[src/rtl/combo_load_store_queue_if.sv]
// Handshake and bus bundle for the load/store combo: reservation-station enqueue,
// data-cache request/response, and CDB arbitration/broadcast.
interface combo_load_store_queue_if #(
  parameter int unsigned DEPTH     = 8,
  parameter int unsigned XLEN      = 32,
  parameter int unsigned RRN_WIDTH = 6
);
  logic                   i_flush;
  logic                   i_valid;
  logic                   o_ready;
  logic                   i_is_store;
  logic [1:0]             i_size;
  logic                   i_sign_ext;
  logic [XLEN-1:0]        i_base;
  logic [XLEN-1:0]        i_immediate;
  logic [XLEN-1:0]        i_store_data;
  logic [RRN_WIDTH-1:0]   i_rrn;
  logic                   o_full;
  logic [$clog2(DEPTH):0] o_count;
  logic                   o_cache_read;
  logic                   o_cache_write;
  logic [XLEN-1:0]        o_cache_address;
  logic [XLEN-1:0]        o_cache_wdata;
  logic [3:0]             o_cache_byte_en;
  logic                   i_cache_hit;
  logic [XLEN-1:0]        i_cache_rdata;
  logic [7:0]             o_arb_address;
  logic                   o_get_bus;
  logic                   i_bus_granted;
  logic                   o_cdb_valid;
  logic [RRN_WIDTH-1:0]   o_cdb_rrn;
  logic [XLEN-1:0]        o_cdb_result;
  logic                   o_cdb_fault;

  // Load/store unit side
  modport slave (
    input  i_flush, i_valid, i_is_store, i_size, i_sign_ext, i_base, i_immediate,
           i_store_data, i_rrn, i_cache_hit, i_cache_rdata, i_bus_granted,
    output o_ready, o_full, o_count, o_cache_read, o_cache_write, o_cache_address,
           o_cache_wdata, o_cache_byte_en, o_arb_address, o_get_bus, o_cdb_valid,
           o_cdb_rrn, o_cdb_result, o_cdb_fault
  );

  // Environment side (reservation station, cache, CDB arbiter)
  modport master (
    output i_flush, i_valid, i_is_store, i_size, i_sign_ext, i_base, i_immediate,
           i_store_data, i_rrn, i_cache_hit, i_cache_rdata, i_bus_granted,
    input  o_ready, o_full, o_count, o_cache_read, o_cache_write, o_cache_address,
           o_cache_wdata, o_cache_byte_en, o_arb_address, o_get_bus, o_cdb_valid,
           o_cdb_rrn, o_cdb_result, o_cdb_fault
  );
endinterface

[src/rtl/combo_load_store_queue.sv]
// In-order load/store queue: enqueue with EA calculation, one cache access at a time,
// then CDB arbitration and a single-cycle tagged broadcast.
module combo_load_store_queue #(
  parameter int unsigned DEPTH           = 8,
  parameter int unsigned XLEN            = 32,
  parameter int unsigned RRN_WIDTH       = 6,
  parameter logic [7:0]  ARBITER_ADDRESS = 8'h00
) (
  input logic                      i_clock,
  input logic                      i_reset,
  combo_load_store_queue_if.slave  io_lsq
);
  localparam int unsigned PTR_W = $clog2(DEPTH);
  localparam int unsigned CNT_W = PTR_W + 1;

  typedef struct packed {
    logic                 is_store;
    logic [1:0]           size;
    logic                 sign_ext;
    logic [XLEN-1:0]      addr;
    logic [XLEN-1:0]      data;
    logic [RRN_WIDTH-1:0] rrn;
  } op_t;

  typedef enum logic [1:0] {S_IDLE, S_ACCESS, S_BUS, S_BCAST} state_t;

  op_t                  r_queue [DEPTH];
  logic [PTR_W-1:0]     r_head;
  logic [PTR_W-1:0]     r_tail;
  logic [CNT_W-1:0]     r_count;
  state_t               r_state;
  state_t               w_state_next;
  op_t                  r_work;
  logic                 r_work_fault;
  logic [XLEN-1:0]      r_work_result;
  logic                 r_drop;

  op_t                  w_new_op;
  op_t                  w_head;
  logic                 w_full;
  logic                 w_enq;
  logic                 w_pop;
  logic                 w_head_misaligned;
  logic [4:0]           w_lane_shift;
  logic [XLEN-1:0]      w_lane;
  logic [XLEN-1:0]      w_load_value;
  logic [3:0]           w_byte_en;

  logic                 w_cache_read;
  logic                 w_cache_write;
  logic [XLEN-1:0]      w_cache_address;
  logic [XLEN-1:0]      w_cache_wdata;
  logic [3:0]           w_cache_byte_en;
  logic                 w_get_bus;
  logic                 w_cdb_valid;
  logic [RRN_WIDTH-1:0] w_cdb_rrn;
  logic [XLEN-1:0]      w_cdb_result;
  logic                 w_cdb_fault;

  assign w_full = (r_count == CNT_W'(DEPTH));
  assign w_enq  = io_lsq.i_valid && !w_full && !io_lsq.i_flush;
  assign w_pop  = (r_state == S_IDLE) && (r_count != '0) && !io_lsq.i_flush;
  assign w_head = r_queue[r_head];

  // Effective address is formed once at enqueue and carried with the op
  always_comb begin
    w_new_op          = '0;
    w_new_op.is_store = io_lsq.i_is_store;
    w_new_op.size     = io_lsq.i_size;
    w_new_op.sign_ext = io_lsq.i_sign_ext;
    w_new_op.addr     = io_lsq.i_base + io_lsq.i_immediate;
    w_new_op.data     = io_lsq.i_store_data;
    w_new_op.rrn      = io_lsq.i_rrn;
  end

  assign w_head_misaligned = ((w_head.size == 2'd1) && w_head.addr[0]) ||
                             (w_head.size[1] && (w_head.addr[1:0] != 2'b00));

  always_ff @(posedge i_clock) begin
    if (w_enq) begin
      r_queue[r_tail] <= w_new_op;
    end
  end

  always_ff @(posedge i_clock or posedge i_reset) begin
    if (i_reset) begin
      r_head  <= '0;
      r_tail  <= '0;
      r_count <= '0;
    end else if (io_lsq.i_flush) begin
      r_head  <= '0;
      r_tail  <= '0;
      r_count <= '0;
    end else begin
      if (w_enq) begin
        r_tail <= r_tail + PTR_W'(1);
      end
      if (w_pop) begin
        r_head <= r_head + PTR_W'(1);
      end
      r_count <= r_count + CNT_W'(w_enq) - CNT_W'(w_pop);
    end
  end

  // Load lane select and extension
  assign w_lane_shift = {r_work.addr[1:0], 3'b000};
  assign w_lane       = io_lsq.i_cache_rdata >> w_lane_shift;

  always_comb begin
    w_load_value = w_lane;
    case (r_work.size)
      2'd0: w_load_value = r_work.sign_ext ? {{(XLEN-8){w_lane[7]}}, w_lane[7:0]}
                                           : XLEN'(w_lane[7:0]);
      2'd1: w_load_value = r_work.sign_ext ? {{(XLEN-16){w_lane[15]}}, w_lane[15:0]}
                                           : XLEN'(w_lane[15:0]);
      default: w_load_value = w_lane;
    endcase
  end

  always_comb begin
    w_byte_en = 4'hF;
    case (r_work.size)
      2'd0:    w_byte_en = 4'b0001 << r_work.addr[1:0];
      2'd1:    w_byte_en = 4'b0011 << r_work.addr[1:0];
      default: w_byte_en = 4'hF;
    endcase
  end

  always_ff @(posedge i_clock or posedge i_reset) begin
    if (i_reset) begin
      r_state <= S_IDLE;
    end else begin
      r_state <= w_state_next;
    end
  end

  // An issued store caught by flush keeps its write pending; r_drop suppresses its broadcast
  always_comb begin
    w_state_next = r_state;
    case (r_state)
      S_IDLE: begin
        if (w_pop) begin
          w_state_next = w_head_misaligned ? S_BUS : S_ACCESS;
        end
      end
      S_ACCESS: begin
        if (io_lsq.i_cache_hit) begin
          w_state_next = (r_drop || io_lsq.i_flush) ? S_IDLE : S_BUS;
        end else if (io_lsq.i_flush && !r_work.is_store) begin
          w_state_next = S_IDLE;
        end
      end
      S_BUS: begin
        if (io_lsq.i_flush) begin
          w_state_next = S_IDLE;
        end else if (io_lsq.i_bus_granted) begin
          w_state_next = S_BCAST;
        end
      end
      S_BCAST: w_state_next = S_IDLE;
      default: w_state_next = S_IDLE;
    endcase
  end

  always_comb begin
    w_cache_read    = 1'b0;
    w_cache_write   = 1'b0;
    w_cache_address = '0;
    w_cache_wdata   = '0;
    w_cache_byte_en = '0;
    w_get_bus       = 1'b0;
    w_cdb_valid     = 1'b0;
    w_cdb_rrn       = '0;
    w_cdb_result    = '0;
    w_cdb_fault     = 1'b0;
    case (r_state)
      S_ACCESS: begin
        w_cache_read    = !r_work.is_store;
        w_cache_write   = r_work.is_store;
        w_cache_address = {r_work.addr[XLEN-1:2], 2'b00};
        w_cache_wdata   = r_work.data << w_lane_shift;
        w_cache_byte_en = w_byte_en;
      end
      S_BUS: w_get_bus = 1'b1;
      S_BCAST: begin
        w_cdb_valid  = 1'b1;
        w_cdb_rrn    = r_work.rrn;
        w_cdb_result = r_work_result;
        w_cdb_fault  = r_work_fault;
      end
      default: ;
    endcase
  end

  // Working register: popped head plus the captured result
  always_ff @(posedge i_clock or posedge i_reset) begin
    if (i_reset) begin
      r_work        <= '0;
      r_work_fault  <= 1'b0;
      r_work_result <= '0;
      r_drop        <= 1'b0;
    end else begin
      if (w_pop) begin
        r_work        <= w_head;
        r_work_fault  <= w_head_misaligned;
        r_work_result <= '0;
      end else if ((r_state == S_ACCESS) && io_lsq.i_cache_hit) begin
        r_work_result <= r_work.is_store ? '0 : w_load_value;
      end
      if ((r_state == S_ACCESS) && r_work.is_store && io_lsq.i_flush && !io_lsq.i_cache_hit) begin
        r_drop <= 1'b1;
      end else if (w_state_next != S_ACCESS) begin
        r_drop <= 1'b0;
      end
    end
  end

  assign io_lsq.o_full          = w_full;
  assign io_lsq.o_ready         = !w_full;
  assign io_lsq.o_count         = r_count;
  assign io_lsq.o_arb_address   = ARBITER_ADDRESS;
  assign io_lsq.o_cache_read    = w_cache_read;
  assign io_lsq.o_cache_write   = w_cache_write;
  assign io_lsq.o_cache_address = w_cache_address;
  assign io_lsq.o_cache_wdata   = w_cache_wdata;
  assign io_lsq.o_cache_byte_en = w_cache_byte_en;
  assign io_lsq.o_get_bus       = w_get_bus;
  assign io_lsq.o_cdb_valid     = w_cdb_valid;
  assign io_lsq.o_cdb_rrn       = w_cdb_rrn;
  assign io_lsq.o_cdb_result    = w_cdb_result;
  assign io_lsq.o_cdb_fault     = w_cdb_fault;
endmodule

[src/flat_wrapper.sv]
// flat-port wrapper written by rule: the top's interface ports become plain ports
module combo_load_store_queue_flat 
#(
  parameter int unsigned DEPTH           = 8,
  parameter int unsigned XLEN            = 32,
  parameter int unsigned RRN_WIDTH       = 6,
  parameter logic [7:0]  ARBITER_ADDRESS = 8'h00
)
  (i_clock, i_reset, io_lsq_i_flush, io_lsq_i_valid, io_lsq_i_is_store, io_lsq_i_size, io_lsq_i_sign_ext, io_lsq_i_base, io_lsq_i_immediate, io_lsq_i_store_data, io_lsq_i_rrn, io_lsq_i_cache_hit, io_lsq_i_cache_rdata, io_lsq_i_bus_granted, io_lsq_o_ready, io_lsq_o_full, io_lsq_o_count, io_lsq_o_cache_read, io_lsq_o_cache_write, io_lsq_o_cache_address, io_lsq_o_cache_wdata, io_lsq_o_cache_byte_en, io_lsq_o_arb_address, io_lsq_o_get_bus, io_lsq_o_cdb_valid, io_lsq_o_cdb_rrn, io_lsq_o_cdb_result, io_lsq_o_cdb_fault);
  combo_load_store_queue_if #(.DEPTH(DEPTH), .XLEN(XLEN), .RRN_WIDTH(RRN_WIDTH)) io_lsq_i ();
  input logic i_clock;
  input logic i_reset;
  input wire logic [$bits(io_lsq_i.i_flush)-1:0] io_lsq_i_flush;
  input wire logic [$bits(io_lsq_i.i_valid)-1:0] io_lsq_i_valid;
  input wire logic [$bits(io_lsq_i.i_is_store)-1:0] io_lsq_i_is_store;
  input wire logic [$bits(io_lsq_i.i_size)-1:0] io_lsq_i_size;
  input wire logic [$bits(io_lsq_i.i_sign_ext)-1:0] io_lsq_i_sign_ext;
  input wire logic [$bits(io_lsq_i.i_base)-1:0] io_lsq_i_base;
  input wire logic [$bits(io_lsq_i.i_immediate)-1:0] io_lsq_i_immediate;
  input wire logic [$bits(io_lsq_i.i_store_data)-1:0] io_lsq_i_store_data;
  input wire logic [$bits(io_lsq_i.i_rrn)-1:0] io_lsq_i_rrn;
  input wire logic [$bits(io_lsq_i.i_cache_hit)-1:0] io_lsq_i_cache_hit;
  input wire logic [$bits(io_lsq_i.i_cache_rdata)-1:0] io_lsq_i_cache_rdata;
  input wire logic [$bits(io_lsq_i.i_bus_granted)-1:0] io_lsq_i_bus_granted;
  output wire logic [$bits(io_lsq_i.o_ready)-1:0] io_lsq_o_ready;
  output wire logic [$bits(io_lsq_i.o_full)-1:0] io_lsq_o_full;
  output wire logic [$bits(io_lsq_i.o_count)-1:0] io_lsq_o_count;
  output wire logic [$bits(io_lsq_i.o_cache_read)-1:0] io_lsq_o_cache_read;
  output wire logic [$bits(io_lsq_i.o_cache_write)-1:0] io_lsq_o_cache_write;
  output wire logic [$bits(io_lsq_i.o_cache_address)-1:0] io_lsq_o_cache_address;
  output wire logic [$bits(io_lsq_i.o_cache_wdata)-1:0] io_lsq_o_cache_wdata;
  output wire logic [$bits(io_lsq_i.o_cache_byte_en)-1:0] io_lsq_o_cache_byte_en;
  output wire logic [$bits(io_lsq_i.o_arb_address)-1:0] io_lsq_o_arb_address;
  output wire logic [$bits(io_lsq_i.o_get_bus)-1:0] io_lsq_o_get_bus;
  output wire logic [$bits(io_lsq_i.o_cdb_valid)-1:0] io_lsq_o_cdb_valid;
  output wire logic [$bits(io_lsq_i.o_cdb_rrn)-1:0] io_lsq_o_cdb_rrn;
  output wire logic [$bits(io_lsq_i.o_cdb_result)-1:0] io_lsq_o_cdb_result;
  output wire logic [$bits(io_lsq_i.o_cdb_fault)-1:0] io_lsq_o_cdb_fault;
  assign io_lsq_i.i_flush = io_lsq_i_flush;
  assign io_lsq_i.i_valid = io_lsq_i_valid;
  assign io_lsq_i.i_is_store = io_lsq_i_is_store;
  assign io_lsq_i.i_size = io_lsq_i_size;
  assign io_lsq_i.i_sign_ext = io_lsq_i_sign_ext;
  assign io_lsq_i.i_base = io_lsq_i_base;
  assign io_lsq_i.i_immediate = io_lsq_i_immediate;
  assign io_lsq_i.i_store_data = io_lsq_i_store_data;
  assign io_lsq_i.i_rrn = io_lsq_i_rrn;
  assign io_lsq_i.i_cache_hit = io_lsq_i_cache_hit;
  assign io_lsq_i.i_cache_rdata = io_lsq_i_cache_rdata;
  assign io_lsq_i.i_bus_granted = io_lsq_i_bus_granted;
  assign io_lsq_o_ready = io_lsq_i.o_ready;
  assign io_lsq_o_full = io_lsq_i.o_full;
  assign io_lsq_o_count = io_lsq_i.o_count;
  assign io_lsq_o_cache_read = io_lsq_i.o_cache_read;
  assign io_lsq_o_cache_write = io_lsq_i.o_cache_write;
  assign io_lsq_o_cache_address = io_lsq_i.o_cache_address;
  assign io_lsq_o_cache_wdata = io_lsq_i.o_cache_wdata;
  assign io_lsq_o_cache_byte_en = io_lsq_i.o_cache_byte_en;
  assign io_lsq_o_arb_address = io_lsq_i.o_arb_address;
  assign io_lsq_o_get_bus = io_lsq_i.o_get_bus;
  assign io_lsq_o_cdb_valid = io_lsq_i.o_cdb_valid;
  assign io_lsq_o_cdb_rrn = io_lsq_i.o_cdb_rrn;
  assign io_lsq_o_cdb_result = io_lsq_i.o_cdb_result;
  assign io_lsq_o_cdb_fault = io_lsq_i.o_cdb_fault;
  combo_load_store_queue #(.DEPTH(DEPTH), .XLEN(XLEN), .RRN_WIDTH(RRN_WIDTH), .ARBITER_ADDRESS(ARBITER_ADDRESS)) u_core (.i_clock(i_clock), .i_reset(i_reset), .io_lsq(io_lsq_i));
endmodule
[config.mk]
export PLATFORM = ihp-sg13g2
export DESIGN_NAME = combo_load_store_queue_flat
export DESIGN_NICKNAME = d
export VERILOG_FILES = /design/src/rtl/combo_load_store_queue_if.sv /design/src/rtl/combo_load_store_queue.sv /design/src/flat_wrapper.sv
export SDC_FILE = /design/constraint.sdc
export NUM_CORES = 1
export LEC_CHECK = 0
export BUFFER_PORTS_ARGS = -buffer_cell sg13g2_buf_2
export CAP_MARGIN = 0
export CORE_ASPECT_RATIO = 0.75
export CORE_UTILIZATION = 54
export DETAILED_ROUTE_END_ITERATION = 7
export GPL_TIMING_DRIVEN = 0
export PLACE_DENSITY = 0.79
export SYNTH_ARGS = -nofsm -noshare
export SYNTH_HDL_FRONTEND = slang
export SYNTH_SLANG_ARGS = --single-unit
[constraint.sdc]
create_clock -name i_clock -period 2.5 [get_ports i_clock]
set_input_delay 0.25 -clock i_clock [delete_from_list [all_inputs] [get_ports i_clock]]
set_output_delay 0.25 -clock i_clock [all_outputs]
set_load 0.01 [all_outputs]
# After elaboration in Yosys (flattened, before gate mapping)
# Memories as Yosys holds them, arrays and structs flattened.
# Cells that the tools add are included.
[op_classes]
add_sub_neg = 5
n_eq_ne = 7
n_shift = 4
muxes = 34
reduce_logical = 25
[ops]
columns = ["operator", "count"]
rows = [
  ["32-bit two-way mux", 8],
  ["32-bit one-hot mux with 2 select lines", 1],
  ["32-bit adder", 1],
  ["32-bit by 5-bit << shifter with 32-bit output", 1],
  ["32-bit by 5-bit right shift with 32-bit output", 1],
  ["2-bit two-way mux", 7],
  ["3-bit two-way mux", 4],
  ["1-bit logical AND", 11],
  ["2-bit nonzero test", 5],
  ["1-bit two-way mux", 9],
  ["4-bit two-way mux", 2],
  ["2-bit one-hot mux with 4 select lines", 1],
  ["4-bit one-hot mux with 2 select lines", 1],
  ["3-bit by 1-bit adder with 3-bit output, second input constant", 2],
  ["2-bit by 1-bit == test with 1-bit output, second input constant", 3],
  ["6-bit two-way mux", 1],
  ["4-bit by 1-bit adder with 4-bit output", 1],
  ["2-bit == test, second input constant", 2],
  ["4-bit == test, second input constant", 1],
  ["1-bit zero test", 4],
  ["2-bit zero test", 2],
  ["4-bit nonzero test", 1],
  ["1-bit by 2-bit << shifter with 4-bit output, first input constant", 1],
  ["2-bit by 2-bit << shifter with 4-bit output, first input constant", 1],
  ["other kinds (3)", 4],
]
[totals]
ff_bits = 120
ramBits = 592
inputBits = 144
output_inout_bits = 125
memories = 1
[mem_list]
columns = ["name", "words", "word_bits", "read_ports", "rd_ports_with_merged_regs", "write_ports", "line", "source"]
rows = [
  ["u_core.r_queue", 8, 74, 1, 0, 1, "combo_load_store_queue.sv:27", "op_t r_queue [DEPTH];"],
]

# Depth between registers and ports, before layout
# Gate-level depths: netlist of the first run.
# An unclocked memory read counts as a cell.
[logic_depth]
ltp_word = 10
depth_mapped = 15
mapped_depth_nobuf = 10

# Worst setup path after synthesis of the first run
# Ideal clock, no wire load.
[synth_timing]
kind = "input port to flip-flop"
from = "in io_lsq_i_base[1]"
to = "mem u_core.r_queue[5][49] in the netlist's numbering"
setup_time_ps = 118
t_arrival_ps = 1598
required_ps = 2382
setup_slack_ps = 784
stages = 13
n_path_buf = 3
path_cell_list = "a22oi_1 -> nor4_2 -> or2_1 -> buf_2 -> a221oi_1 -> or4_1 -> buf_1 -> nor2_1 -> o21ai_1 -> o21ai_1 -> xnor2_1 -> buf_2 -> mux2_1"
[synth_between]
elab_chain_len = 1
[synth_lines]
columns = ["item", "line", "source"]
rows = [
  ["start, declared", "flat_wrapper.sv:18", "input wire logic [$bits(io_lsq_i.i_base)-1:0] io_lsq_i_base;"],
  ["32-bit adder", "combo_load_store_queue.sv:71", "w_new_op.addr = io_lsq.i_base + io_lsq.i_immediate;"],
  ["end, declared", "combo_load_store_queue.sv:27", ""],
]
# Every way passes these cells.

# Worst setup path after layout of the first run
[layout_timing]
from = "reg u_core.r_head[2]"
to = "reg u_core.r_work[70] in the netlist's numbering"
[layout_between]
elab_chain_len = 1
[layout_lines]
columns = ["item", "line", "source"]
rows = [
  ["start, declared", "combo_load_store_queue.sv:28", "logic [PTR_W-1:0] r_head;"],
  ["start signal, assigned", "combo_load_store_queue.sv:99", "r_head <= r_head + PTR_W'(1);"],
  ["memory 8 x 74 bit", "n/a", ""],
  ["end signal, assigned", "combo_load_store_queue.sv:204", "r_work <= w_head;"],
  ["end, declared", "combo_load_store_queue.sv:33", "op_t r_work;"],
]
# Every way passes these cells.
# A chain may end at the register's enable or synchronous reset.

==> results_dict.tcl, run 1 <==
set metrics [dict create \
    critical_path.max_fanout 8 \
    clock-sinks 712 \
    core_sq_um 116300 \
    avgSynthCellArea_sq_um 20.84 \
    yosysMostFrequentCell "dfrbpq_1" \
    period_share_pct 95.65 \
    clock_skew_ps 13.79 \
    dr_wl_metal4_mm 6.524 \
    yosys_warnings 1 \
    power_frac_clock_pct 27.0 \
    layout-drive-gt1-share_pct 10.54 \
    hold_class "in2reg" \
    holdWs_ps 152.2 \
    wl_metal3_mm 64.74 \
    final_util_pct 65.19 \
    max_slew.worst_pin.slew_ps 579.8 \
    cpPeakStageDelay_ps 310 \
    worstPathCellList "buf_2 > buf_4 > buf_2 > buf_1 > buf_2 > buf_2 > mux4_1 > nor2b_1 > a21oi_1 > a21oi_1" \
    clock_latency_ps 340 \
    ys_top_cells_by_count "712 x dfrbpq_1, 389 x mux2_1, 317 x o21ai_1, 316 x nand2_1, 240 x buf_1" \
    first_pass_iters 5 \
    violations "fanout limit" \
    synth_cell_types 36 \
    finalMaxSlewViolations 0 \
    outcome "finished with violations" \
    place_ws_ps -282.3 \
    numCtsBuffers 106 \
    final-hold-violation-count 0 \
    row_count 78 \
    antenna_found_initial 1 \
    crit_type "reg2reg" \
    syn_inst 3034 \
    drt_wl_total_mm 144.3 \
    cts_setup_buffers 0 \
    die-area_sq_um 142500 \
    tap_cells 0 \
    hold_depth 3 \
    cts_hold_buf 0 \
    synth_flop_cell "dfrbpq_1" \
    yosysTopAreaCell "dfrbpq_1" \
    viasPerCell 6.234 \
    path_clk_slew_ps 30 \
    netlist_area_sq_um 63220 \
    drv_cap 0 \
    arrival_ps 2590 \
    p_sw_mw 8.211 \
    grt_setup_unrepaired "no" \
    crit_required_ps 2700 \
    routabilityCongestion 0.4928 \
    synth-seq-cells 712 \
    finalPower_mw 36.85 \
    fmax_ghz 0.4182 \
    synth.top_cell.area_share_pct 55.18 \
    grt_usage_pct 12.78 \
    htreeDepth 4 \
    leakagePower_nw 3079 \
    drt-initial-drc-count 1561 \
    area_growth_pct 19.96 \
    sequentialPowerShare_pct 53.7 \
    slew_headroom_pct 76.88 \
    ys_seq_area_share_pct 55.18 \
    wl_metal2_mm 72.85 \
    fp.dieH_um 331.3 \
    num_vias 25740 \
    design_area_sq_um 75840 \
    clockRootBuffer "buf_16" \
    combPwrFrac_pct 19.3 \
    drc 0 \
    grt_pass1_vias 26430 \
    ant_nets 0 \
    clockBufferDepth 3 \
    grt_pass1_wl_mm 210.4 \
    synthTopCellsByArea "dfrbpq_1 55%, mux2_1 11%, mux4_1 8.9%" \
    crit_slowest_cell "mux4_1" \
    drv_fanout 1 \
    crit_top_cell "buf_2" \
    ioPinCount 269 \
    nets 4268 \
    power_density_nw_per_um2 485.9 \
    intPower_mw 28.63 \
    initial_utilization_pct 54.34 \
    setup_slack_ps 108.7 \
    die_w_um 430.1 \
    ir_worst_vdd_mv 5.969 \
    setup_viol 0 \
    crit_path_start_kind "flip-flop" \
    swShare_pct 22.29 \
    cts_tree "done" \
    r2r_cells 10 \
    grt_overflow 0 \
    dp_hpwl_mm 111.0 \
    final.min_clock_period_ps 2391 \
    place_area_sq_um 70670 \
    n_antenna_cell 0 \
    end_kind "flip-flop" \
    grt_max_degree 17 \
    portBuffers 179 \
    avgRoutedWirePerCell_um 34.95 \
]
==> cell usage in the layout (no fill, tap or decap), types with 38 or more instances in the layout <==
cell      Yosys  routed
mux2_1      389     389
buf_2        97     294
xnor2_1      41      41
o21ai_1     317     317
nor2_1      139     139
buf_1       240     424
and2_1      102     102
nand2_1     316     316
buf_16        0     113
a22oi_1      38      38
a21oi_1     197     197
dfrbpq_1    712     712
mux4_1      148     148
tiehi         1     592
nor2b_1      94      94
inv_1        40      39
==> cell type report <==
| class | instances | area [sq um] |
|---|---|---|
| fill | 5266 | 40500 |
| sequential | 712 | 34880 |
| multi-input combinational | 1925 | 25180 |
| clock buffer | 113 | 5126 |
| tie | 602 | 4369 |
| timing repair buffer | 382 | 3130 |
| buffer | 355 | 2936 |
| inverter | 40 | 219.5 |
==> logic make-up after synthesis <==
group                  count (synthesis)  synth area share [%]
AND/OR/NAND/NOR                      737                 9.477
multiplexers                         537                 20.09
buffers and inverters                395                 4.977
other                                  2               0.02296
XOR/XNOR                              69                 1.584
AO/OA/AOI/OAI                        582                 8.677
flip-flops                           712                 55.18
==> path summary, 6_finish.rpt <==
check                                    startpoint                        to  slack (ps)
setup / recovery                   u_core.r_head[2]         u_core.r_work[70]         110
hold / removal             io_lsq_i_cache_rdata[30]  u_core.r_work_result[30]         150
setup reg to reg                   u_core.r_head[2]         u_core.r_work[70]         110
hold reg to reg               u_core.r_queue[4][59]     u_core.r_queue[4][59]         280
max in group asynchronous                   i_reset         u_core.r_work[31]        1280
min in group asynchronous                   i_reset   u_core.r_work_result[6]         620
==> sequential cells by signal, indices dropped and copies added (netlist names) <==
name / flops
u_core.r_work_result: 32
u_core.r_work_fault: 1
u_core.r_state: 2
u_core.r_tail: 3
u_core.r_drop: 1
u_core.io_lsq.o_count: 4
u_core.r_queue: 592
u_core.r_work: 74
u_core.r_head: 3
==> critical path, delay by kind of cell, from the launching register on <==
kind,cells,cell delay [ps]
multiplexers,1,310
AND/OR/NAND/NOR,1,90
buffers and inverters,6,1310
AO/OA/AOI/OAI,2,340
flip-flops,1,170
==> metal layers <==
layer	share of wire [%]	vias to the layer above	GRT usage (%)
Metal1	-	12840	-
Metal4	4.5	16	0.5915
Metal5	0.15	-	0.05269
Metal3	45	789	20.86
Metal2	50	12090	30.42
==> through the flow <==
step	std cells	TNS, ps
final	4129	0
after global routing	4129	0
after CTS	4129	0
after detailed placement	4016	-5913
after global placement	3813	0
after floorplan	3634	0
==> power by group through the flow <==
stage / Combinational, mW / Sequential, mW / Clock, mW
after floorplan: 4.82 / 19.4 / 0
after CTS: 7.00 / 19.8 / 9.93
final: 7.09 / 19.8 / 9.96
after global placement: 6.52 / 19.8 / 0
after global routing: 7.68 / 19.9 / 10.3
after detailed placement: 6.92 / 19.9 / 0
==> timing repair <==
action | in CTS | in global routing
gates resized for setup | 8 | 12
setup endpoints to repair | 69 | 79
hold endpoints to repair | 0 | 0
Power figures use the tool's default switching activity.
==> run 2: changes to the inputs <==
--- a/config.mk
+++ b/config.mk
@@ -11,7 +11,8 @@
 export CORE_UTILIZATION = 54
 export DETAILED_ROUTE_END_ITERATION = 7
 export GPL_TIMING_DRIVEN = 0
-export PLACE_DENSITY = 0.79
+export PLACE_DENSITY = 0.78
+export SLEW_MARGIN = 0
 export SYNTH_ARGS = -nofsm -noshare
 export SYNTH_HDL_FRONTEND = slang
 export SYNTH_SLANG_ARGS = --single-unit
==> results_dict.tcl, run 2 (same netlist as run 1, synthesis figures left out) <==
set metrics [dict create \
    avgRoutedWirePerCell_um 34.99 \
    violations "fanout limit" \
    layout-drive-gt1-share_pct 10.66 \
    viasPerCell 6.249 \
    largestRegisters "u_core.r_queue (592), u_core.r_work (74), u_core.r_work_result (32)" \
    wl_metal2_mm 75.06 \
    setup_slack_ps 107.8 \
    grt_usage_pct 12.73 \
    worstPathCellList "buf_1 > nor3_1 > nand2_1 > and2_1 > buf_2 > and2_1 > buf_4 > nor2b_1 > buf_4 > nand3_1 > buf_2 > buf_4 > buf_2 > buf_4 > buf_2 > mux2_1" \
    clock_skew_ps 9.209 \
    regArea_sq_um 34880 \
    setup_viol 0 \
    grt_setup_unrepaired "no" \
    end_kind "flip-flop" \
    cpPeakStageDelay_ps 200 \
    design_area_sq_um 75840 \
    die-area_sq_um 142500 \
    row_count 78 \
    fp.dieH_um 331.3 \
    fin_cells 4129 \
    finalPower_mw 36.83 \
    period_share_pct 95.69 \
    cts_setup_buffers 0 \
    finalMaxSlewViolations 0 \
    critical_path.max_fanout 8 \
    portBuffers 179 \
    tap_cells 0 \
    hold_class "in2reg" \
    drv_fanout 2 \
    die_w_um 430.1 \
    clockRootBuffer "buf_16" \
    largest-register "u_core.r_queue" \
    clock-sinks 712 \
    cp_num_buf_inv 9 \
    htreeDepth 4 \
    core_sq_um 116300 \
    grt_pass1_wl_mm 208.7 \
    final_common_cell "dfrbpq_1" \
    final-hold-violation-count 0 \
    drc 0 \
    drt-initial-drc-count 1554 \
    initial_utilization_pct 54.34 \
    max_slew.worst_pin.slew_ps 598.5 \
    cts_hold_buf 0 \
    r2r_setup_slack_ps 110 \
    crit_type "reg2reg" \
    antenna_found_initial 0 \
    crit_required_ps 2720 \
    fmax_ghz 0.4180 \
    dp_hpwl_mm 112.6 \
    fill_cells 5217 \
    routabilityCongestion 0.4897 \
    clock_latency_ps 340 \
    largest_reg_flops 592 \
    path_clk_slew_ps 20 \
    nets 4267 \
    area_growth_pct 19.97 \
    grt_overflow 0 \
    slew_headroom_pct 76.13 \
    arrival_ps 2610 \
    ant_nets 0 \
    place_ws_ps -333.2 \
    layout_common_cells "712 x dfrbpq_1, 592 x tiehi, 418 x buf_1" \
    holdWs_ps 124.2 \
    critPathTopFamily "buffers and inverters" \
    first_pass_iters 5 \
    ioPinCount 269 \
    crit_slowest_cell "buf_2" \
    dr_wl_metal4_mm 5.329 \
    wl_metal3_mm 63.89 \
    drv_cap 0 \
    placed_cells 4015 \
    leakagePower_nw 3087 \
    place_area_sq_um 70660 \
    multi_input_area_sq_um 25180 \
    grt_pass1_vias 26020 \
    drt_wl_total_mm 144.5 \
    final.min_clock_period_ps 2392 \
    clockBufferDepth 3 \
    ir_worst_vdd_mv 13.21 \
    cts.repair.resized 8 \
    cts_tree "done" \
    num_vias 25800 \
    power_density_nw_per_um2 485.6 \
    outcome "finished with violations" \
    top_layer_used "Metal5" \
    numCtsBuffers 106 \
    crit_path_start_kind "flip-flop" \
    grt_max_degree 17 \
]
==> run 2: cell types whose count changed in the layout (fill, tap and decap cells not counted) <==
cell / previous run / this run
antennanp: 0 / 1
buf_1: 424 / 418
buf_2: 294 / 299
==> run 2: tightest hold or removal path, stage by stage <==
cell and delay, ps:
buf_2 60, nand3b_1 70, nand2_1 40
==> run 2: worst paths after layout <==
kind                                           from                  endpoint  depth (start not counted)
hold reg to reg               u_core.r_queue[1][54]     u_core.r_queue[1][54]                          2
min in group asynchronous                   i_reset          u_core.r_head[2]                          3
max in group asynchronous                   i_reset  u_core.r_work_result[24]                          7
setup / recovery           u_core.io_lsq.o_count[1]      u_core.r_queue[6][2]                         16
hold / removal                   io_lsq_i_cache_hit             u_core.r_drop                          3
setup reg to reg           u_core.io_lsq.o_count[1]      u_core.r_queue[6][2]                         16
==> run 2: layer usage <==
layer	GRT usage, %	vias up
Metal5	0.03592	-
Metal4	0.3363	9
Metal3	20.51	750
Metal2	30.93	12210
Metal1	-	12840
==> run 2: through the flow <==
stage | util, % | setup TNS [ps]
after floorplan | - | 0
after global placement | 59.48 | -75.13
after detailed placement | 60.74 | -8905
after CTS | 65.16 | 0
after global routing | 65.19 | 0
final | 65.20 | 0
==> run 2: area by class of cell <==
type	instances	share of cell area, %
plain buffers	355	3.871
diodes	1	0.007177
repair buffers	381	4.129
flip-flops and latches	712	45.99
multi-input cells	1925	33.20
tie cells	602	5.761
inverters	40	0.2895
clock buffers	113	6.758
==> run 2: power breakdown <==
group	internal (mW)	switching, mW
clock	6.56	3.39
sequential	18.8	1.00
combinational	3.28	3.81
